This design was run with a modified .lib file in place of the original IHP SG13G2 PDK's. Gate delays, capacitances and power were changed (see the excerpt below), so these are not the results of the original IHP SG13G2. The PDK's .lef, .gds and wire RC files are unchanged.

--- config.mk ---
export PLATFORM = ihp-sg13g2
export DESIGN_NAME = ex_stage_ctrl
export DESIGN_NICKNAME = d
export VERILOG_FILES = /design/src/rtl/ex_stage_ctrl.sv
export SDC_FILE = /design/constraint.sdc
export NUM_CORES = 1
export LEC_CHECK = 0
export BUFFER_PORTS_ARGS = -buffer_cell sg13g2_buf_1
export CELL_PAD_IN_SITES_DETAIL_PLACEMENT = 1
export CELL_PAD_IN_SITES_GLOBAL_PLACEMENT = 1
export CORE_UTILIZATION = 39
export CTS_CLUSTER_SIZE = 6
export DETAILED_ROUTE_END_ITERATION = 10
export LIB_FILES = /design/modified/sg13g2_stdcell_typ_1p20V_25C.lib
export PLACE_DENSITY = 0.85
export SLEW_MARGIN = 20
export SYNTH_ARGS = -nofsm -noshare
export SYNTH_HDL_FRONTEND = slang
export SYNTH_SLANG_ARGS = --single-unit
--- constraint.sdc ---
create_clock -name clk -period 1.39 [get_ports clk]
set_input_delay 0.278 -clock clk [delete_from_list [all_inputs] [get_ports clk]]
set_output_delay 0.278 -clock clk [all_outputs]
set_load 0.01 [all_outputs]
--- src/rtl/ex_stage_ctrl.sv ---
// ex_stage_ctrl
//   Execute-stage hazard and sequencing controller.
//   - Forwarding selects for ALU operands A (exRs) and B (exRt):
//     01 = EX/MEM result, 10 = MEM/WB result, 00 = register file.
//   - Load-use hazard detection: stalls IF/ID and bubbles EX.
//   - Scheduler for the iterative mul/div unit sharing the EX slot.
//     EX is frozen while the unit runs, and one md_step strobe is
//     issued per iteration.
// Ports:
//   clk, rst_n                  clock, asynchronous active-low reset
//   idRs, idRt                  source registers of the IF/ID instruction
//   exRs, exRt                  source registers of the ID/EX instruction
//   exMemRead, exMdStart        ID/EX instruction is a load / mul-div
//   memRegWrite, memRd          EX/MEM write-back enable and destination
//   wbRegWrite, wbRd            MEM/WB write-back enable and destination
//   branchFlush                 taken branch/jump; kills younger work
//   outForwardA, outForwardB    ALU operand mux selects
//   outStallIF                  hold PC and IF/ID
//   outEnable                   EX/MEM latch enable
//   outEX_Flush                 bubble into EX/MEM
//   outMdStep, outMdDone        mul/div iteration strobe / result valid
//   outMdBusy                   mul/div iterating
module ex_stage_ctrl #(
    parameter int unsigned MD_LAT = 32,
    parameter int unsigned CNT_W  = 6
) (
    input  logic       clk,
    input  logic       rst_n,
    input  logic [4:0] idRs,
    input  logic [4:0] idRt,
    input  logic [4:0] exRs,
    input  logic [4:0] exRt,
    input  logic       exMemRead,
    input  logic       exMdStart,
    input  logic       memRegWrite,
    input  logic [4:0] memRd,
    input  logic       wbRegWrite,
    input  logic [4:0] wbRd,
    input  logic       branchFlush,
    output logic [1:0] outForwardA,
    output logic [1:0] outForwardB,
    output logic       outStallIF,
    output logic       outEnable,
    output logic       outEX_Flush,
    output logic       outMdStep,
    output logic       outMdDone,
    output logic       outMdBusy
);

    typedef enum logic [1:0] {
        IDLE = 2'd0,
        BUSY = 2'd1,
        DONE = 2'd2
    } state_t;

    localparam logic [CNT_W-1:0] CNT_LOAD = CNT_W'(MD_LAT - 1);

    state_t           state, state_nxt;
    logic [CNT_W-1:0] cnt, cnt_nxt;
    logic             lu;
    logic             start_req;

    // EX/MEM has priority over MEM/WB; register 0 never forwards.
    function automatic logic [1:0] fwd_sel(
        input logic [4:0] src,
        input logic       mem_we,
        input logic [4:0] mem_rd,
        input logic       wb_we,
        input logic [4:0] wb_rd
    );
        logic [1:0] sel;
        sel = 2'b00;
        if (mem_we && (mem_rd != 5'd0) && (mem_rd == src)) begin
            sel = 2'b01;
        end else if (wb_we && (wb_rd != 5'd0) && (wb_rd == src)) begin
            sel = 2'b10;
        end
        return sel;
    endfunction

    assign outForwardA = fwd_sel(exRs, memRegWrite, memRd, wbRegWrite, wbRd);
    assign outForwardB = fwd_sel(exRt, memRegWrite, memRd, wbRegWrite, wbRd);

    assign lu = exMemRead && (exRt != 5'd0) && ((exRt == idRs) || (exRt == idRt));

    // A load-use hazard outranks a mul/div start, so the start is
    // neither accepted nor allowed to freeze the latch in that case.
    assign start_req = exMdStart && !lu;

    always_ff @(posedge clk or negedge rst_n) begin
        if (!rst_n) begin
            state <= IDLE;
            cnt   <= '0;
        end else begin
            state <= state_nxt;
            cnt   <= cnt_nxt;
        end
    end

    always_comb begin
        state_nxt = state;
        cnt_nxt   = cnt;
        outMdStep = 1'b0;
        outMdDone = 1'b0;
        case (state)
            IDLE: begin
                if (start_req && !branchFlush) begin
                    state_nxt = BUSY;
                    cnt_nxt   = CNT_LOAD;
                end
            end
            BUSY: begin
                outMdStep = 1'b1;
                if (branchFlush) begin
                    state_nxt = IDLE;
                    cnt_nxt   = '0;
                end else if (cnt == '0) begin
                    state_nxt = DONE;
                end else begin
                    cnt_nxt = cnt - 1'b1;
                end
            end
            DONE: begin
                // Any start seen here belongs to the completing instruction.
                outMdDone = !branchFlush;
                state_nxt = IDLE;
            end
            default: begin
                state_nxt = IDLE;
                cnt_nxt   = '0;
            end
        endcase
    end

    assign outMdBusy   = (state == BUSY);
    assign outEnable   = !outMdBusy && !((state == IDLE) && start_req);
    assign outStallIF  = lu || !outEnable;
    assign outEX_Flush = branchFlush || lu;

endmodule

--- ihp-sg13g2_excerpts/config.mk ---
# From ihp-sg13g2/config.mk (excerpt)
# The design's config.mk overrides what is set with ?=.
export DONT_USE_CELLS += \
sg13g2_lgcp_1 \
sg13g2_sighold \
sg13g2_slgcp_1 \
sg13g2_dfrbp_2
export MIN_ROUTING_LAYER    ?= Metal2
export MAX_ROUTING_LAYER    ?= Metal5
--- ihp-sg13g2_excerpts/tech.lef ---
# From ihp-sg13g2/lef/sg13g2_tech.lef (excerpt)
LAYER Metal2
  TYPE ROUTING ;
  DIRECTION VERTICAL ;
  PITCH 0.48 ;
  WIDTH 0.20 ;
END Metal2
LAYER Metal3
  TYPE ROUTING ;
  DIRECTION HORIZONTAL ;
  PITCH 0.42 ;
  WIDTH 0.20 ;
END Metal3
LAYER Metal4
  TYPE ROUTING ;
  DIRECTION VERTICAL ;
  PITCH 0.48 ;
  WIDTH 0.20 ;
END Metal4
LAYER Metal5
  TYPE ROUTING ;
  DIRECTION HORIZONTAL ;
  PITCH 0.42 ;
  WIDTH 0.20 ;
END Metal5
# From ihp-sg13g2/lef/sg13g2_stdcell.lef (excerpt)
SITE CoreSite
  CLASS CORE ;
  SIZE 0.48 BY 3.78 ;
END CoreSite
--- ihp-sg13g2_excerpts/setRC.tcl ---
# From ihp-sg13g2/setRC.tcl (excerpt)
# kohm/um and pF/um, for estimates until the routed wires are extracted.
set_layer_rc -layer Metal2 -resistance 2.53519E-03 -capacitance 1.69121E-04
set_layer_rc -layer Metal3 -resistance 1.54329E-03 -capacitance 1.82832E-04
set_layer_rc -layer Metal4 -resistance 6.31424E-04 -capacitance 1.66454E-04
set_layer_rc -layer Metal5 -resistance 6.84051E-04 -capacitance 8.57431E-05
set_wire_rc -signal -resistance 2.07259E-03 -capacitance 1.73072E-04
set_wire_rc -clock -resistance 2.48603E-03 -capacitance 1.44812E-04
--- ihp-sg13g2_excerpts/modified/cells.lib ---
/* Modified .lib (not the original IHP SG13G2 values) */
/* An excerpt, not the whole library; the values are the modified ones that the flow read. It holds,
   for a selection of cell families, the type with the most total area after synthesis of the first
   run. It also covers part of the worst setup path after synthesis of the first run. Delay tables
   are given for some arcs of that path, cut to the rows and columns near its slews and loads.
   Further tables are examples, with their first few index points only. Everything else is left out.
   */
/* /design/modified/sg13g2_stdcell_typ_1p20V_25C.lib (modified) */
library (sg13g2_stdcell_typ_1p20V_25C) {
  delay_model : table_lookup;
  capacitive_load_unit (1,pf);
  leakage_power_unit : "1pW";
  time_unit : "1ns";
  voltage_unit : "1V";
  nom_voltage : 1.2;
  power_lut_template (POWER_7x7ds1) {
    variable_1 : input_transition_time;
    variable_2 : total_output_net_capacitance;
  }
  lu_table_template (TIMING_DELAY_7x7ds1) {
    variable_1 : input_net_transition;
    variable_2 : total_output_net_capacitance;
  }
  power_lut_template (passive_POWER_7x1ds1) {
    variable_1 : input_transition_time;
  }
  cell (sg13g2_a22oi_1) {
    area : 10.8486;
    cell_leakage_power : 59.712;
    pin (Y) {
      direction : "output";
      function : "!((A1*A2)+(B1*B2))";
      timing () {
        related_pin : "A1";
        timing_sense : negative_unate;
        timing_type : combinational;
        cell_rise (TIMING_DELAY_7x7ds1) {
          index_1 ("0.0186, 0.0966, 0.174");
          index_2 ("0.001, 0.0234, 0.039");
          values ( \
            "0.0340674, 0.116897, 0.173717", \
            "0.0516776, 0.137879, 0.194935", \
            "0.0621498, 0.155345, 0.21291" \
          );
        }
      }
    }
    pin (A1) {
      direction : "input";
      capacitance : 0.0036933;
      rise_capacitance : 0.00366588;
      fall_capacitance : 0.00372071;
    }
    pin (A2) {
      direction : "input";
      capacitance : 0.00368387;
      rise_capacitance : 0.003745;
      fall_capacitance : 0.00362275;
    }
    pin (B1) {
      direction : "input";
      capacitance : 0.00361507;
      rise_capacitance : 0.00377831;
      fall_capacitance : 0.00345183;
    }
    pin (B2) {
      direction : "input";
      capacitance : 0.00358831;
      rise_capacitance : 0.00366376;
      fall_capacitance : 0.00351288;
    }
  }
  cell (sg13g2_buf_16) {
    area : 45.36;
    cell_leakage_power : 748.111;
    pin (X) {
      direction : "output";
      function : "A";
    }
    pin (A) {
      direction : "input";
      capacitance : 0.0196074;
      rise_capacitance : 0.0199362;
      fall_capacitance : 0.0192786;
    }
  }
  cell (sg13g2_buf_4) {
    area : 14.5152;
    pin (X) {
      direction : "output";
      function : "A";
      timing () {
        related_pin : "A";
        timing_sense : positive_unate;
        timing_type : combinational;
        cell_fall (TIMING_DELAY_7x7ds1) {
          index_1 ("0.0186, 0.0966");
          index_2 ("0.001, 0.0936");
          values ( \
            "0.0430868, 0.0873857", \
            "0.0688931, 0.113888" \
          );
        }
      }
    }
    pin (A) {
      direction : "input";
      capacitance : 0.00425747;
      rise_capacitance : 0.00443808;
      fall_capacitance : 0.00407688;
    }
  }
  cell (sg13g2_dfrbpq_1) {
    area : 48.9888;
    cell_leakage_power : 367.572;
    pin (Q) {
      direction : "output";
      function : "IQ";
      timing () {
        related_pin : "CLK";
        timing_sense : non_unate;
        timing_type : rising_edge;
        cell_rise (TIMING_DELAY_7x7ds1) {
          index_1 ("0.0186, 0.0966, 0.174");
          index_2 ("0.001, 0.0234, 0.039");
          values ( \
            "0.104729, 0.148443, 0.177464", \
            "0.129902, 0.174, 0.2031", \
            "0.1471, 0.191118, 0.22021" \
          );
        }
      }
    }
    pin (CLK) {
      direction : "input";
      capacitance : 0.00293586;
      rise_capacitance : 0.00314751;
      fall_capacitance : 0.00268893;
      internal_power () {
        rise_power (passive_POWER_7x1ds1) {
          index_1 ("0.0186, 0.0966");
          values ( \
            "0.0157969, 0.0152445" \
          );
        }
      }
    }
    pin (D) {
      direction : "input";
      capacitance : 0.0015048;
      rise_capacitance : 0.0014941;
      fall_capacitance : 0.0015155;
    }
    pin (RESET_B) {
      direction : "input";
      capacitance : 0.00539186;
      rise_capacitance : 0.00540239;
      fall_capacitance : 0.00538308;
    }
    ff (IQ,IQN) {
      clear : "RESET_B'";
      clocked_on : "CLK";
      next_state : "D";
    }
  }
  cell (sg13g2_inv_1) {
    area : 5.4432;
    cell_leakage_power : 26.4613;
    pin (Y) {
      direction : "output";
      function : "!(A)";
      timing () {
        related_pin : "A";
        timing_sense : negative_unate;
        timing_type : combinational;
        cell_rise (TIMING_DELAY_7x7ds1) {
          index_1 ("0.0186, 0.0966");
          index_2 ("0.001, 0.0234, 0.039");
          values ( \
            "0.0152179, 0.0628237, 0.0948214", \
            "0.0294767, 0.0942605, 0.127533" \
          );
        }
      }
    }
    pin (A) {
      direction : "input";
      capacitance : 0.00329757;
      rise_capacitance : 0.00335708;
      fall_capacitance : 0.00323807;
    }
  }
  cell (sg13g2_nand2_1) {
    area : 7.2576;
    cell_leakage_power : 56.0595;
    pin (Y) {
      direction : "output";
      function : "!(A*B)";
    }
    pin (A) {
      direction : "input";
      capacitance : 0.0034054;
      rise_capacitance : 0.00345462;
      fall_capacitance : 0.00335618;
    }
    pin (B) {
      direction : "input";
      capacitance : 0.00351418;
      rise_capacitance : 0.00365332;
      fall_capacitance : 0.00337504;
    }
  }
  cell (sg13g2_nand2b_1) {
    area : 9.072;
    pin (Y) {
      direction : "output";
      function : "!(!A_N*B)";
      timing () {
        related_pin : "B";
        timing_sense : negative_unate;
        timing_type : combinational;
        cell_fall (TIMING_DELAY_7x7ds1) {
          index_1 ("0.0186, 0.0966");
          index_2 ("0.001, 0.0234");
          values ( \
            "0.0405053, 0.141781", \
            "0.0654509, 0.179724" \
          );
        }
      }
    }
    pin (A_N) {
      direction : "input";
      capacitance : 0.00264577;
      rise_capacitance : 0.00268108;
      fall_capacitance : 0.00261047;
    }
    pin (B) {
      direction : "input";
      capacitance : 0.00356994;
      rise_capacitance : 0.00370958;
      fall_capacitance : 0.00343031;
    }
  }
  cell (sg13g2_nor2_1) {
    area : 7.2576;
    cell_leakage_power : 58.0465;
    pin (Y) {
      direction : "output";
      function : "!(A+B)";
      timing () {
        related_pin : "A";
        timing_sense : negative_unate;
        timing_type : combinational;
        cell_rise (TIMING_DELAY_7x7ds1) {
          index_1 ("0.0186, 0.0966, 0.174");
          index_2 ("0.001, 0.0234, 0.039");
          values ( \
            "0.0255882, 0.105479, 0.160245", \
            "0.0400225, 0.124464, 0.179414", \
            "0.0478655, 0.14103, 0.19668" \
          );
        }
      }
    }
    pin (A) {
      direction : "input";
      capacitance : 0.00410492;
      rise_capacitance : 0.00406644;
      fall_capacitance : 0.00414339;
    }
    pin (B) {
      direction : "input";
      capacitance : 0.00394073;
      rise_capacitance : 0.00404024;
      fall_capacitance : 0.00384121;
    }
  }
  cell (sg13g2_o21ai_1) {
    area : 9.072;
    cell_leakage_power : 92.4472;
    pin (Y) {
      direction : "output";
      function : "!((A1+A2)*B1)";
      timing () {
        related_pin : "A2";
        timing_sense : negative_unate;
        timing_type : combinational;
        cell_rise (TIMING_DELAY_7x7ds1) {
          index_1 ("0.0186, 0.0966");
          index_2 ("0.001, 0.0234");
          values ( \
            "0.0356751, 0.131982", \
            "0.0536174, 0.153715" \
          );
        }
      }
      internal_power () {
        related_pin : "B1";
        rise_power (POWER_7x7ds1) {
          index_1 ("0.0186, 0.0966");
          index_2 ("0.001, 0.0234, 0.039");
          values ( \
            "0.00169162, 0.0022046, 0.00219698", \
            "0.00153842, 0.00196884, 0.00200777" \
          );
        }
      }
    }
    pin (A1) {
      direction : "input";
      capacitance : 0.00360756;
      rise_capacitance : 0.00370667;
      fall_capacitance : 0.00350844;
    }
    pin (A2) {
      direction : "input";
      capacitance : 0.00357444;
      rise_capacitance : 0.00377447;
      fall_capacitance : 0.00337442;
    }
    pin (B1) {
      direction : "input";
      capacitance : 0.0034343;
      rise_capacitance : 0.00353059;
      fall_capacitance : 0.00333801;
    }
  }
  cell (sg13g2_or2_2) {
    area : 10.8864;
    pin (X) {
      direction : "output";
      function : "(A+B)";
      timing () {
        related_pin : "B";
        timing_sense : positive_unate;
        timing_type : combinational;
        cell_rise (TIMING_DELAY_7x7ds1) {
          index_1 ("0.0186, 0.0966, 0.174");
          index_2 ("0.001, 0.0468");
          values ( \
            "0.0564044, 0.12042", \
            "0.0920646, 0.156979", \
            "0.115622, 0.182441" \
          );
        }
      }
    }
    pin (A) {
      direction : "input";
      capacitance : 0.00243153;
      rise_capacitance : 0.00241993;
      fall_capacitance : 0.00244314;
    }
    pin (B) {
      direction : "input";
      capacitance : 0.00226079;
      rise_capacitance : 0.00231267;
      fall_capacitance : 0.00220891;
    }
  }
  cell (sg13g2_or4_1) {
    area : 14.5152;
    cell_leakage_power : 68.26;
    pin (X) {
      direction : "output";
      function : "(A+B+C+D)";
    }
    pin (A) {
      direction : "input";
      capacitance : 0.00256197;
      rise_capacitance : 0.00257501;
      fall_capacitance : 0.00254893;
    }
    pin (B) {
      direction : "input";
      capacitance : 0.00247218;
      rise_capacitance : 0.00250693;
      fall_capacitance : 0.00243744;
    }
    pin (C) {
      direction : "input";
      capacitance : 0.00243975;
      rise_capacitance : 0.00249022;
      fall_capacitance : 0.00238929;
    }
    pin (D) {
      direction : "input";
      capacitance : 0.00235847;
      rise_capacitance : 0.0024617;
      fall_capacitance : 0.00225523;
    }
  }
  cell (sg13g2_or4_2) {
    area : 16.3296;
    pin (X) {
      direction : "output";
      function : "(A+B+C+D)";
      timing () {
        related_pin : "B";
        timing_sense : positive_unate;
        timing_type : combinational;
        cell_fall (TIMING_DELAY_7x7ds1) {
          index_1 ("0.0186, 0.0966, 0.174");
          index_2 ("0.001, 0.0468");
          values ( \
            "0.204052, 0.298936", \
            "0.227931, 0.322755", \
            "0.246755, 0.341844" \
          );
        }
      }
    }
    pin (A) {
      direction : "input";
      capacitance : 0.00254224;
      rise_capacitance : 0.00255281;
      fall_capacitance : 0.00253166;
    }
    pin (B) {
      direction : "input";
      capacitance : 0.00247018;
      rise_capacitance : 0.00250197;
      fall_capacitance : 0.00243839;
    }
    pin (C) {
      direction : "input";
      capacitance : 0.00243887;
      rise_capacitance : 0.0024871;
      fall_capacitance : 0.00239063;
    }
    pin (D) {
      direction : "input";
      capacitance : 0.00235428;
      rise_capacitance : 0.00245836;
      fall_capacitance : 0.00225021;
    }
  }
  cell (sg13g2_xor2_1) {
    area : 14.5152;
    cell_leakage_power : 97.953;
    pin (X) {
      direction : "output";
      function : "(A^B)";
      timing () {
        related_pin : "A";
        timing_sense : non_unate;
        timing_type : combinational;
        cell_rise (TIMING_DELAY_7x7ds1) {
          index_1 ("0.0186, 0.0966");
          index_2 ("0.001, 0.0234");
          values ( \
            "0.062837, 0.204014", \
            "0.0934534, 0.239431" \
          );
        }
      }
      internal_power () {
        related_pin : "B";
        rise_power (POWER_7x7ds1) {
          index_1 ("0.0186, 0.0966");
          index_2 ("0.001, 0.0234");
          values ( \
            "0.00875743, 0.00824142", \
            "0.0078986, 0.00783018" \
          );
        }
      }
    }
    pin (A) {
      direction : "input";
      capacitance : 0.00884772;
      rise_capacitance : 0.00895302;
      fall_capacitance : 0.0087424;
    }
    pin (B) {
      direction : "input";
      capacitance : 0.00790884;
      rise_capacitance : 0.00803383;
      fall_capacitance : 0.00778385;
    }
  }
}
Results with the modified .lib:
Use of the excerpt's cells after synthesis of the first run
Cells by type: dfrbpq_1 (number 8, area of all instances 391.9 um^2); xor2_1 (number 24, area of all instances 348.4 um^2); o21ai_1 (number 11, area of all instances 99.8 um^2); buf_16 (number 2, area of all instances 90.7 um^2); nor2_1 (number 10, area of all instances 72.6 um^2); buf_4 (number 4, area of all instances 58.1 um^2); or4_1 (number 4, area of all instances 58.1 um^2); a22oi_1 (number 5, area of all instances 54.2 um^2); nand2_1 (number 7, area of all instances 50.8 um^2); inv_1 (number 7, area of all instances 38.1 um^2); or4_2 (number 1, area of all instances 16.3 um^2); or2_2 (number 1, area of all instances 10.9 um^2); nand2b_1 (number 1, area of all instances 9.1 um^2); other types (12) (number 29, area of all instances 337.5 um^2); total (number 114, area of all instances 1636.4 um^2).

Cell delays on the worst setup path before layout of the first run
No wires, ideal clock.

Path kind: input -> output. Input arrival: 0.2780 ns.

Arcs: buf_4 (pins A -> X, edge in and out fall -> fall, input transition 0.0000 ns, fanout 5, output load 0.0364 pF, arc delay 0.0538 ns, arrival at the output 0.3318 ns); or4_2 (pins B -> X, edge in and out fall -> fall, input transition 0.0288 ns, fanout 1, output load 0.0034 pF, arc delay 0.2121 ns, arrival at the output 0.5439 ns); o21ai_1 (pins A2 -> Y, edge in and out fall -> rise, input transition 0.0473 ns, fanout 3, output load 0.0101 pF, arc delay 0.0821 ns, arrival at the output 0.6260 ns); or2_2 (pins B -> X, edge in and out rise -> rise, input transition 0.0838 ns, fanout 3, output load 0.0107 pF, arc delay 0.1000 ns, arrival at the output 0.7260 ns); nand2b_1 (pins B -> Y, edge in and out rise -> fall, input transition 0.0341 ns, fanout 1, output load 0.0100 pF, arc delay 0.0872 ns, arrival at the output 0.8131 ns).

Arrival time: 0.8131 ns. Data required time: 1.1120 ns. Path slack: 0.2989 ns.

Results with the modified .lib:
==> impl_metrics.env, run 1 <==
export IMPL_status="complete, no violations"
export IMPL_sequential_area_share_after_synthesis=0.2395
export IMPL_timing_rr_start="cnt[2]$_DFFE_PN0P_"
export IMPL_globalRouteOverflowTotal=0
export IMPL_synthToLayoutAreaGrowth_pct=11.53
export IMPL_die_width_um=99.78
export IMPL_num_rows=16
export IMPL_drt_total_wl_um=3981
export IMPL_synth_xor_xnor_area_share=0.2661
export IMPL_postLayoutCellArea_mm2=0.001825
export IMPL_worst_setup_hold_path_clk_slew_ps=30
export IMPL_totalNegativeSetupSlack_ps=0
export IMPL_hold_path_depth=2
export IMPL_tap_cell_count=0
export IMPL_maxSlewHeadroom=0.9149
export IMPL_synth_top_cell_area_share=0.2395
export IMPL_dr_total_vias=890
export IMPL_timing_critical_path_to_type="primary output"
export IMPL_ys_warnings_count=1
export IMPL_post_dp_cell_area_mm2=0.001798
export IMPL_worstMarginPinSlew_ps=213.4
export IMPL_final_layout_size_suffix_gt1_frac=0.04487
export IMPL_drt_iter0_drc=86
export IMPL_p_per_area_mw_per_mm2=504.5
export IMPL_post_synthesis_mux_area_share=0
export IMPL_detail_route_wl_per_cell_um=25.52
export IMPL_grt_antenna_before_repair=0
export IMPL_y_dimension_of_the_die_um=99.78
export IMPL_fin_nets=195
export IMPL_cts_num_sinks=8
export IMPL_cts_resized=0
export IMPL_yosysUniqueCellTypes=25
export IMPL_mostFrequentLayoutCell="sg13g2_buf_1"
export IMPL_synth_area_mm2=0.001637
export IMPL_cell_with_the_biggest_individual_delay_on_the_critical_path="sg13g2_xor2_1"
export IMPL_detailedRoute_firstPassIterationCount=4
export IMPL_synth_cells=114
export IMPL_first_global_vias=955
export IMPL_cp_max_fo=5
export IMPL_ys_seq_elements=8
export IMPL_place_gp_congestion=0.5997
export IMPL_timing_setup_critical_path_class="input pin to primary output"
export IMPL_htree_levels=1
export IMPL_syn_num_nets=151
export IMPL_slack_of_the_worst_reg_to_reg_path_ps=610
export IMPL_cts_made_buffers=3
export IMPL_die_area_mm2=0.009956
export IMPL_worstHoldEndpoint="cnt[5]$_DFFE_PN0P_"
export IMPL_buffer_ports_inserted=46
export IMPL_grt_start_max_net_pins=9
export IMPL_fmax_ghz=0.8199
export IMPL_tritoncts="built"
export IMPL_post_cts_setup_buffer_count=0
export IMPL_rr_endpoint="cnt[2]$_DFFE_PN0P_"
export IMPL_synth_comb_area_leader="XOR/XNOR gates"
export IMPL_cts_hold_buffers_added=0
export IMPL_cts_root_buffer_cell="sg13g2_buf_2"
export IMPL_crit_required_ps=1110
export IMPL_critical_path_top_cell_by_count="sg13g2_buf_1"
export IMPL_antenna_cells_inserted=0
export IMPL_boundaryPins=47
export IMPL_worstPathArrival_ps=940
export IMPL_synth_compound_gate_area_share=0.1163
export IMPL_post_route_drc_count=0
export IMPL_timing_max_cap_violations=0
export IMPL_largest_vdd_supply_drop_mv=3.303
export IMPL_average_size_of_a_mapped_cell_um2=14.36
export IMPL_synth_top_cells_by_area="sg13g2_dfrbpq_1 24%, sg13g2_xor2_1 21%, sg13g2_o21ai_1 6.1%"
export IMPL_layout_min_cycle_time_ps=1220
export IMPL_drt_antenna_violating_nets=0
export IMPL_grt_first_pass_wirelength_um=6235
export IMPL_power_w=0.0009208
export IMPL_crit_path_cell_trace="buf_1 > xor2_1 > nor3_1 > a22oi_1 > or2_2 > a21oi_1 > buf_1"
export IMPL_setup_viol=0
export IMPL_final_max_slew_viol_count=0
export IMPL_starting_density_of_the_core=0.4207
export IMPL_slowest_delay_ps=150
export IMPL_synth_simple_area_share=0.2450
export IMPL_post_dp_hpwl_um=3503
export IMPL_grt_setup_unrepaired="false"
export IMPL_max_clock_path_buffers=2
export IMPL_power_static_leakage_nw=51.82
export IMPL_rr_worst_depth=5
export IMPL_final_cells=156
export IMPL_synth_largest_area_cell="sg13g2_dfrbpq_1"
export IMPL_number_of_max_fanout_violations_in_the_final_report=0
export IMPL_final_hold_viol_count=0
export IMPL_layout_cells_most_common_list="47 x sg13g2_buf_1, 24 x sg13g2_xor2_1, 11 x sg13g2_o21ai_1, 10 x sg13g2_nor2_1, 8 x sg13g2_dfrbpq_1"
export IMPL_floorplan_core_area_mm2=0.003890
export IMPL_clk_latency_ps=100
export IMPL_fin_worst_skew_ps=0.7970
export IMPL_grt_total_usage=0.05962
export IMPL_final_min_period_over_clock_period=0.8774
export IMPL_worst_hold_path_type="flip-flop to flip-flop"
export IMPL_avgViaCountPerCell=5.705
export IMPL_holdCritStartpoint="cnt[5]$_DFFE_PN0P_"
export IMPL_dp_cells=153
export IMPL_timing_critical_path_from_type="input pin"
export IMPL_fin_util=0.4692
export IMPL_final_fill_count=306
==> critical path, delay by kind of cell <==
family	cells	cell delay (ps)
AOI/OAI and AO/OA	2	120
and+or+nand+nor	2	230
xor gates and xnor gates	1	150
buffers and inverters	2	170
==> per-layer routing <==
layer   wire [µm]  share of wire  global-route usage
Metal2       2181           0.55              0.1662
Metal3       1716           0.43             0.08289
Metal4         83          0.021                   0
Metal5          0              0                   0
==> final cells by class <==
cell class	count	area [µm²]	share of cell area
multi-input cells	91	1027	0.5626
flip-flops and latches	8	391.9	0.2147
repair buffers	47	341.1	0.1869
inverters	7	38.10	0.02087
clock buffers	3	27.22	0.01491
==> cell usage after synthesis (all sizes together) <==
master and number:
nor2b 2, a22oi 5, xor2 24, xnor2 6, nand3 3, or4 5, o21ai 11, nor4 5
nand4 1, dfrbpq 8, nand2b 1, buf 8, or2 2, a21oi 4, nor2 10, nand2 7
inv 7, nor3 5
==> power breakdown <==
part	switching, W	internal (W)
logic	0.000144	0.000106
clock network	0.0000474	0.0000431
registers	0.0000382	0.000543
total	0.000229	0.000691
==> per-stage QoR <==
step | hold slack, ps | setup WS, ps
floorplan | 173.9 | 298.9
global placement | 183.7 | 179.1
detailed placement | 183.5 | 160.5
CTS | 189.7 | 158.8
global route | 207.7 | 112.7
finish | 189.7 | 170.4
==> registers in the layout (all words and copies together) (netlist names) <==
name / cells
cnt: 6
state: 2
==> how the worst max path moves through the flow <==
stage | cells past startpoint | from | end
after CTS | 7 | exRt[4] | outEnable
final | 7 | exRt[4] | outEnable
after floorplan | 5 | exRt[1] | outEX_Flush
after global placement | 6 | exRt[3] | outEX_Flush
after detailed placement | 7 | exRt[4] | outEnable
after global routing | 7 | exRt[4] | outEnable
==> cells by family (layout without fill, tap and decap cells) <==
group                  after synthesis  count (layout)
AO/OA/AOI/OAI                       20              20
XOR/XNOR                            30              30
AND/OR/NAND/NOR                     41              41
flip-flops                           8               8
buffers and inverters               15              57
(Power assumes the default switching activity.)
==> run 2: changes to the inputs <==
--- a/config.mk
+++ b/config.mk
@@ -5,14 +5,15 @@
 export SDC_FILE = /design/constraint.sdc
 export NUM_CORES = 1
 export LEC_CHECK = 0
+export ABC_AREA = 1
 export BUFFER_PORTS_ARGS = -buffer_cell sg13g2_buf_1
 export CELL_PAD_IN_SITES_DETAIL_PLACEMENT = 1
 export CELL_PAD_IN_SITES_GLOBAL_PLACEMENT = 1
-export CORE_UTILIZATION = 39
+export CORE_UTILIZATION = 38
 export CTS_CLUSTER_SIZE = 6
 export DETAILED_ROUTE_END_ITERATION = 10
 export LIB_FILES = /design/modified/sg13g2_stdcell_typ_1p20V_25C.lib
-export PLACE_DENSITY = 0.85
+export PLACE_DENSITY = 0.86
 export SLEW_MARGIN = 20
 export SYNTH_ARGS = -nofsm -noshare
 export SYNTH_HDL_FRONTEND = slang
Results with the modified .lib:
==> run 2 against run 1 <==
Critical path depth shrank 1; clock skew grew 1.4 ps; core utilization grew 1.9 points; clock power grew 0.6%; non-clock buffer count shrank 1; global-route usage grew 0.26 points; critical path type unchanged.
==> impl_metrics.env, run 2 <==
export IMPL_first_global_vias=1160
export IMPL_yosysUniqueCellTypes=22
export IMPL_final_layout_size_suffix_gt1_frac=0.08824
export IMPL_yosys_top_cells_count="34 x sg13g2_nor2_1, 19 x sg13g2_inv_1, 16 x sg13g2_xor2_1"
export IMPL_hold_path_depth=2
export IMPL_grt_antenna_before_repair=0
export IMPL_synth_largest_area_cell="sg13g2_dfrbpq_1"
export IMPL_ys_seq_elements=8
export IMPL_worstHoldEndpoint="cnt[2]$_DFFE_PN0P_"
export IMPL_post_route_drc_count=0
export IMPL_holdCritStartpoint="cnt[2]$_DFFE_PN0P_"
export IMPL_synth_top_flop_cell="sg13g2_dfrbpq_1"
export IMPL_biggestRegsByFlops="cnt: 6 flops, state: 2 flops"
export IMPL_power_static_leakage_nw=53.77
export IMPL_timing_setup_critical_path_class="input pin to primary output"
export IMPL_timing_critical_path_from_type="input pin"
export IMPL_fin_util=0.4878
export IMPL_rr_endpoint="cnt[0]$_DFFE_PN0P_"
export IMPL_drt_total_wl_um=4625
export IMPL_buffer_ports_inserted=46
export IMPL_largest_register="cnt"
export IMPL_post_cts_setup_buffer_count=0
export IMPL_cts_made_buffers=3
export IMPL_detail_route_wl_per_cell_um=22.67
export IMPL_cts_num_sinks=8
export IMPL_ys_warnings_count=1
export IMPL_timing_max_cap_violations=0
export IMPL_drt_iter0_drc=51
export IMPL_htree_levels=1
export IMPL_totalNegativeSetupSlack_ps=0
export IMPL_fin_nets=243
export IMPL_average_size_of_a_mapped_cell_um2=11.24
export IMPL_starting_density_of_the_core=0.4059
export IMPL_final_hold_viol_count=0
export IMPL_layout_min_cycle_time_ps=1117
export IMPL_floorplan_core_area_mm2=0.004318
export IMPL_worst_hold_path_type="flip-flop to flip-flop"
export IMPL_worstMarginPinSlew_ps=157.5
export IMPL_timing_critical_path_to_type="primary output"
export IMPL_layout_cells_most_common_list="46 x sg13g2_buf_1, 34 x sg13g2_nor2_1, 19 x sg13g2_inv_1, 16 x sg13g2_xor2_1, 15 x sg13g2_nor2b_1"
export IMPL_synth_top_cell_area_share=0.2236
export IMPL_cts_hold_buffers_added=0
export IMPL_sequential_area_share_after_synthesis=0.2236
export IMPL_grt_first_pass_wirelength_um=7423
export IMPL_place_gp_congestion=0.5557
export IMPL_cts_root_buffer_cell="sg13g2_buf_2"
export IMPL_final_max_slew_viol_count=0
export IMPL_max_reg_flops=6
export IMPL_status="complete, no violations"
export IMPL_worst_setup_hold_path_clk_slew_ps=30
export IMPL_crit_required_ps=1110
export IMPL_syn_num_nets=193
export IMPL_timing_rr_start="cnt[1]$_DFFE_PN0P_"
export IMPL_synth_area_mm2=0.001753
export IMPL_detailedRoute_firstPassIterationCount=4
export IMPL_boundaryPins=47
export IMPL_synth_top_cells_by_area="sg13g2_dfrbpq_1 22%, sg13g2_nor2_1 14%, sg13g2_xor2_1 13%"
export IMPL_globalRouteOverflowTotal=0
export IMPL_p_per_area_mw_per_mm2=433.9
export IMPL_antenna_cells_inserted=0
export IMPL_mostFrequentLayoutCell="sg13g2_buf_1"
export IMPL_synthToLayoutAreaGrowth_pct=20.19
export IMPL_tap_cell_count=0
export IMPL_worstPathArrival_ps=840
export IMPL_drt_antenna_violating_nets=0
export IMPL_synth_cells=156
export IMPL_die_width_um=102.9
export IMPL_post_synth_top_count_cell="sg13g2_nor2_1"
export IMPL_setup_viol=0
export IMPL_final_min_period_over_clock_period=0.8039
export IMPL_grt_total_usage=0.06225
export IMPL_largest_vdd_supply_drop_mv=3.241
export IMPL_cts_resized=0
export IMPL_fin_worst_skew_ps=2.232
export IMPL_final_fill_count=362
export IMPL_grt_start_max_net_pins=9
export IMPL_avgViaCountPerCell=5.466
export IMPL_clk_latency_ps=100
export IMPL_fmax_ghz=0.8949
export IMPL_post_dp_hpwl_um=4204
export IMPL_slack_of_the_worst_reg_to_reg_path_ps=640
export IMPL_tritoncts="built"
export IMPL_seqCellArea_um2=391.9
export IMPL_grt_setup_unrepaired="false"
export IMPL_y_dimension_of_the_die_um=102.9
export IMPL_number_of_max_fanout_violations_in_the_final_report=0
export IMPL_hold_slack_ps=215.6
export IMPL_rr_worst_depth=10
export IMPL_dr_total_vias=1115
export IMPL_multi_input_comb_area_mm2=0.001192
export IMPL_die_area_mm2=0.01059
export IMPL_max_clock_path_buffers=2
export IMPL_cp_max_fo=6
export IMPL_num_rows=17
export IMPL_maxSlewHeadroom=0.9372
==> run 2: layer usage <==
metal | part of all wire | vias to the layer above | routed length, µm | global-route usage
Metal5 | 0 | - | 0 | 0
Metal4 | 0.020 | 0 | 91 | 0
Metal3 | 0.43 | 15 | 1994 | 0.09141
Metal2 | 0.55 | 505 | 2539 | 0.1679
Metal1 | - | 595 | - | -
==> run 2: cell families after synthesis <==
group                  share of synthesized area
flip-flops                                0.2236
XOR/XNOR                                  0.1739
buffers and inverters                    0.09628
AO/OA/AOI/OAI                             0.1076
AND/OR/NAND/NOR                           0.3986
==> run 2: per-stage QoR <==
stage          setup slack [ps]  instances  instance area (µm²)  total power (W)
2_1_floorplan             424.8        156                 1753        0.0007320
3_3_place_gp              284.8        201                 2079        0.0008133
3_5_place_dp              261.2        201                 2079        0.0008281
4_1_cts                   261.5        204                 2107        0.0009202
5_1_grt                   185.2        204                 2107        0.0009613
6_report                  272.6        204                 2107        0.0009140
==> run 2: worst max path at each step <==
stage	from	to	slack [ps]	depth (start not counted)
6_report	exRt[1]	outForwardB[1]	270	6
5_1_grt	exRt[1]	outForwardB[0]	190	5
4_1_cts	exRt[1]	outForwardB[1]	260	6
3_5_place_dp	exRt[1]	outForwardB[1]	260	6
3_3_place_gp	exRt[4]	outForwardB[1]	280	6
2_1_floorplan	memRd[2]	outForwardA[1]	420	4
==> run 2: where the power goes <==
part / internal, W / switching [W]
registers: 0.000521 / 0.0000332
logic: 0.000118 / 0.000151
clock network: 0.0000432 / 0.0000479
total: 0.000682 / 0.000232
==> run 2: worst max-delay path, stage by stage <==
cell and delay (ps):
sg13g2_buf_1 110, sg13g2_xnor2_1 130, sg13g2_nand3b_1 120, sg13g2_nor4_1 120
sg13g2_nor2_1 30, sg13g2_buf_1 60
==> run 2: cell type report <==
| class | instances | share of cell area |
|---|---|---|
| multi-input combinational | 120 | 0.5659 |
| sequential | 8 | 0.1860 |
| timing repair buffer | 46 | 0.1585 |
| inverter | 27 | 0.07666 |
| clock buffer | 3 | 0.01292 |
==> run 3: changes to the inputs <==
--- a/config.mk
+++ b/config.mk
@@ -9,11 +9,11 @@
 export BUFFER_PORTS_ARGS = -buffer_cell sg13g2_buf_1
 export CELL_PAD_IN_SITES_DETAIL_PLACEMENT = 1
 export CELL_PAD_IN_SITES_GLOBAL_PLACEMENT = 1
-export CORE_UTILIZATION = 38
+export CORE_UTILIZATION = 32
 export CTS_CLUSTER_SIZE = 6
 export DETAILED_ROUTE_END_ITERATION = 10
 export LIB_FILES = /design/modified/sg13g2_stdcell_typ_1p20V_25C.lib
-export PLACE_DENSITY = 0.86
+export PLACE_DENSITY = 0.76
 export SLEW_MARGIN = 20
 export SYNTH_ARGS = -nofsm -noshare
 export SYNTH_HDL_FRONTEND = slang
==> constraint.sdc (replaced) <==
create_clock -name clk -period 1 [get_ports clk]
set_input_delay 0.2 -clock clk [delete_from_list [all_inputs] [get_ports clk]]
set_output_delay 0.2 -clock clk [all_outputs]
set_load 0.01 [all_outputs]
Results with the modified .lib:
==> run 3 against run 2 <==
Wire length shrank 5.6%; flip-flop and latch count stayed put; cell count up 2.9%; total power grew 45%; via count fell by 5.2%; clock skew shrank 1.5 ps; die area is 12% higher; sequential share of layout area shrank 0.63 points; critical path type unchanged.
==> impl_metrics.env, run 3 (synthesized netlist as in run 2, its figures left out) <==
export IMPL_y_dimension_of_the_die_um=109.0
export IMPL_cts_made_buffers=3
export IMPL_mostFrequentLayoutCell="sg13g2_buf_1"
export IMPL_timing_setup_critical_path_class="input pin to primary output"
export IMPL_crit_path_cell_trace="buf_1 > buf_1 > nor4_1 > a21oi_1 > nor2b_2 > or2_1 > buf_1"
export IMPL_clk_latency_ps=110
export IMPL_power_frac_seq=0.583
export IMPL_buffer_ports_inserted=46
export IMPL_detail_route_wl_per_cell_um=20.80
export IMPL_final_critical_path_setup_slack_ps=65.71
export IMPL_grt_setup_unrepaired="false"
export IMPL_power_w=0.001328
export IMPL_totalNegativeSetupSlack_ps=0
export IMPL_largest_register="cnt"
export IMPL_timing_critical_path_to_type="primary output"
export IMPL_worst_hold_path_type="flip-flop to flip-flop"
export IMPL_place_ws_ps=42.72
export IMPL_power_net_switching_w=0.0003228
export IMPL_hold_slack_ps=212.7
export IMPL_final_max_slew_viol_count=0
export IMPL_grt_antenna_before_repair=0
export IMPL_htree_levels=1
export IMPL_avgViaCountPerCell=5.033
export IMPL_layout_cells_most_common_list="50 x sg13g2_buf_1, 34 x sg13g2_nor2_1, 19 x sg13g2_inv_1, 16 x sg13g2_xor2_1, 15 x sg13g2_nor2b_1"
export IMPL_fin_worst_skew_ps=0.7248
export IMPL_tritoncts="built"
export IMPL_fmax_ghz=1.070
export IMPL_power_switching_fraction=0.2431
export IMPL_post_dp_cell_area_mm2=0.002117
export IMPL_globalRouteOverflowTotal=0
export IMPL_p_per_area_mw_per_mm2=608.8
export IMPL_cp_max_fo=5
export IMPL_first_global_vias=1177
export IMPL_place_gp_congestion=0.5484
export IMPL_grt_first_pass_wirelength_um=7063
export IMPL_dr_total_vias=1057
export IMPL_cts_hold_buffers_added=0
export IMPL_clkPwrFrac=0.136
export IMPL_detailedRoute_firstPassIterationCount=4
export IMPL_max_reg_flops=6
export IMPL_status="complete, no violations"
export IMPL_largest_vdd_supply_drop_mv=10.79
export IMPL_timing_critical_path_from_type="input pin"
export IMPL_postLayoutCellArea_mm2=0.002181
export IMPL_worstMarginPinSlew_ps=156.1
export IMPL_tap_cell_count=0
export IMPL_number_of_max_fanout_violations_in_the_final_report=0
export IMPL_path_delay_family="simple AND/OR/NAND/NOR gates"
export IMPL_boundaryPins=47
export IMPL_cts_root_buffer_cell="sg13g2_buf_4"
export IMPL_wl_metal2_um=2405
export IMPL_grt_total_usage=0.05160
export IMPL_num_rows=19
export IMPL_maxSlewHeadroom=0.9377
export IMPL_max_clock_path_buffers=2
export IMPL_worst_setup_hold_path_clk_slew_ps=20
export IMPL_power_report_internal_total_w=0.001005
export IMPL_grt_start_max_net_pins=9
export IMPL_crit_required_ps=800
export IMPL_drt_total_wl_um=4367
export IMPL_share_comb_of_total_power=0.281
export IMPL_final_hold_viol_count=0
export IMPL_synthToLayoutAreaGrowth_pct=24.43
export IMPL_drt_iter0_drc=28
export IMPL_final_min_period_over_clock_period=0.9343
export IMPL_critical_path_top_cell_by_count="sg13g2_buf_1"
export IMPL_final_layout_size_suffix_gt1_frac=0.1000
export IMPL_fin_nets=249
export IMPL_setup_viol=0
export IMPL_floorplan_core_area_mm2=0.005274
export IMPL_starting_density_of_the_core=0.3323
export IMPL_layout_min_cycle_time_ps=934.3
export IMPL_power_static_leakage_nw=76.20
export IMPL_post_route_drc_count=0
export IMPL_routed_wl_metal3_um=1923
export IMPL_timing_max_cap_violations=0
export IMPL_die_width_um=109.0
export IMPL_cell_with_the_biggest_individual_delay_on_the_critical_path="sg13g2_nor4_1"
export IMPL_drt_antenna_violating_nets=0
export IMPL_biggestRegsByFlops="cnt: 6 flops, state: 2 flops"
export IMPL_post_dp_hpwl_um=3878
export IMPL_metal4_length_um=38
export IMPL_die_area_mm2=0.01188
export IMPL_cts_num_sinks=8
export IMPL_slowest_delay_ps=110
export IMPL_antenna_cells_inserted=0
export IMPL_worstPathArrival_ps=730
export IMPL_critical_path_n_buffers_inverters=3
==> run 3: cell count changes in the layout (fill, tap and decap cells not counted), sizes merged <==
cell / delta
buf: +6
==> run 3: final timing paths <==
check	startpoint	slack, ps	to	cells after the start
hold / removal	cnt[2]$_DFFE_PN0P_	210	cnt[2]$_DFFE_PN0P_	2
setup / recovery	exRt[4]	70	outEX_Flush	7
min in group asynchronous	rst_n	320	cnt[4]$_DFFE_PN0P_	1
max in group asynchronous	rst_n	670	state[0]$_DFFE_PN0P_	1
setup reg to reg	cnt[1]$_DFFE_PN0P_	260	cnt[2]$_DFFE_PN0P_	10
hold reg to reg	cnt[2]$_DFFE_PN0P_	210	cnt[2]$_DFFE_PN0P_	2
==> run 3: area by class of cell <==
cell class              instances  area, µm²
clock buffers                   3      43.55
fillers                       445       3094
inverters                      27      161.5
multi-input cells             120       1203
flip-flops and latches          8      391.9
repair buffers                 52      381.0
==> run 3: repair_timing <==
| action | CTS | global route |
|---|---|---|
| setup buffers | 0 | 1 |
| setup endpoints to repair | 0 | 3 |
| resized for setup | 0 | 2 |
==> run 3: power by group through the flow <==
| stage | Sequential (W) | Combinational [W] | Clock, W |
|---|---|---|---|
| finish | 0.000774 | 0.000373 | 0.000180 |
| global placement | 0.000778 | 0.000368 | 0 |
| floorplan | 0.000770 | 0.000247 | 0 |
| global route | 0.000781 | 0.000418 | 0.000203 |
| CTS | 0.000775 | 0.000375 | 0.000187 |
| detailed placement | 0.000779 | 0.000373 | 0 |
==> run 3: per-stage QoR <==
step	utilization	std cells
after CTS	0.4097	209
after global placement	0.4014	206
after detailed placement	0.4014	206
after global routing	0.4135	210
final	0.4135	210
after floorplan	-	156
==> run 3: worst register-to-register path: stages (launching register included) <==
cell	delay, ps
sg13g2_dfrbpq_1	150
sg13g2_nor3_2	80
sg13g2_inv_2	40
sg13g2_nor3_2	70
sg13g2_inv_2	40
sg13g2_nor2_2	30
sg13g2_inv_2	30
sg13g2_nor2_2	60
sg13g2_a21oi_2	30
sg13g2_o21ai_1	70
sg13g2_a21oi_1	60
==> run 3: metal layers <==
| metal | vias to the layer above | part of all wire | GRT usage |
|---|---|---|---|
| Metal5 | - | 0 | 0 |
| Metal4 | 0 | 0.0087 | 0 |
| Metal3 | 10 | 0.44 | 0.08200 |
| Metal2 | 441 | 0.55 | 0.1310 |
| Metal1 | 606 | - | - |
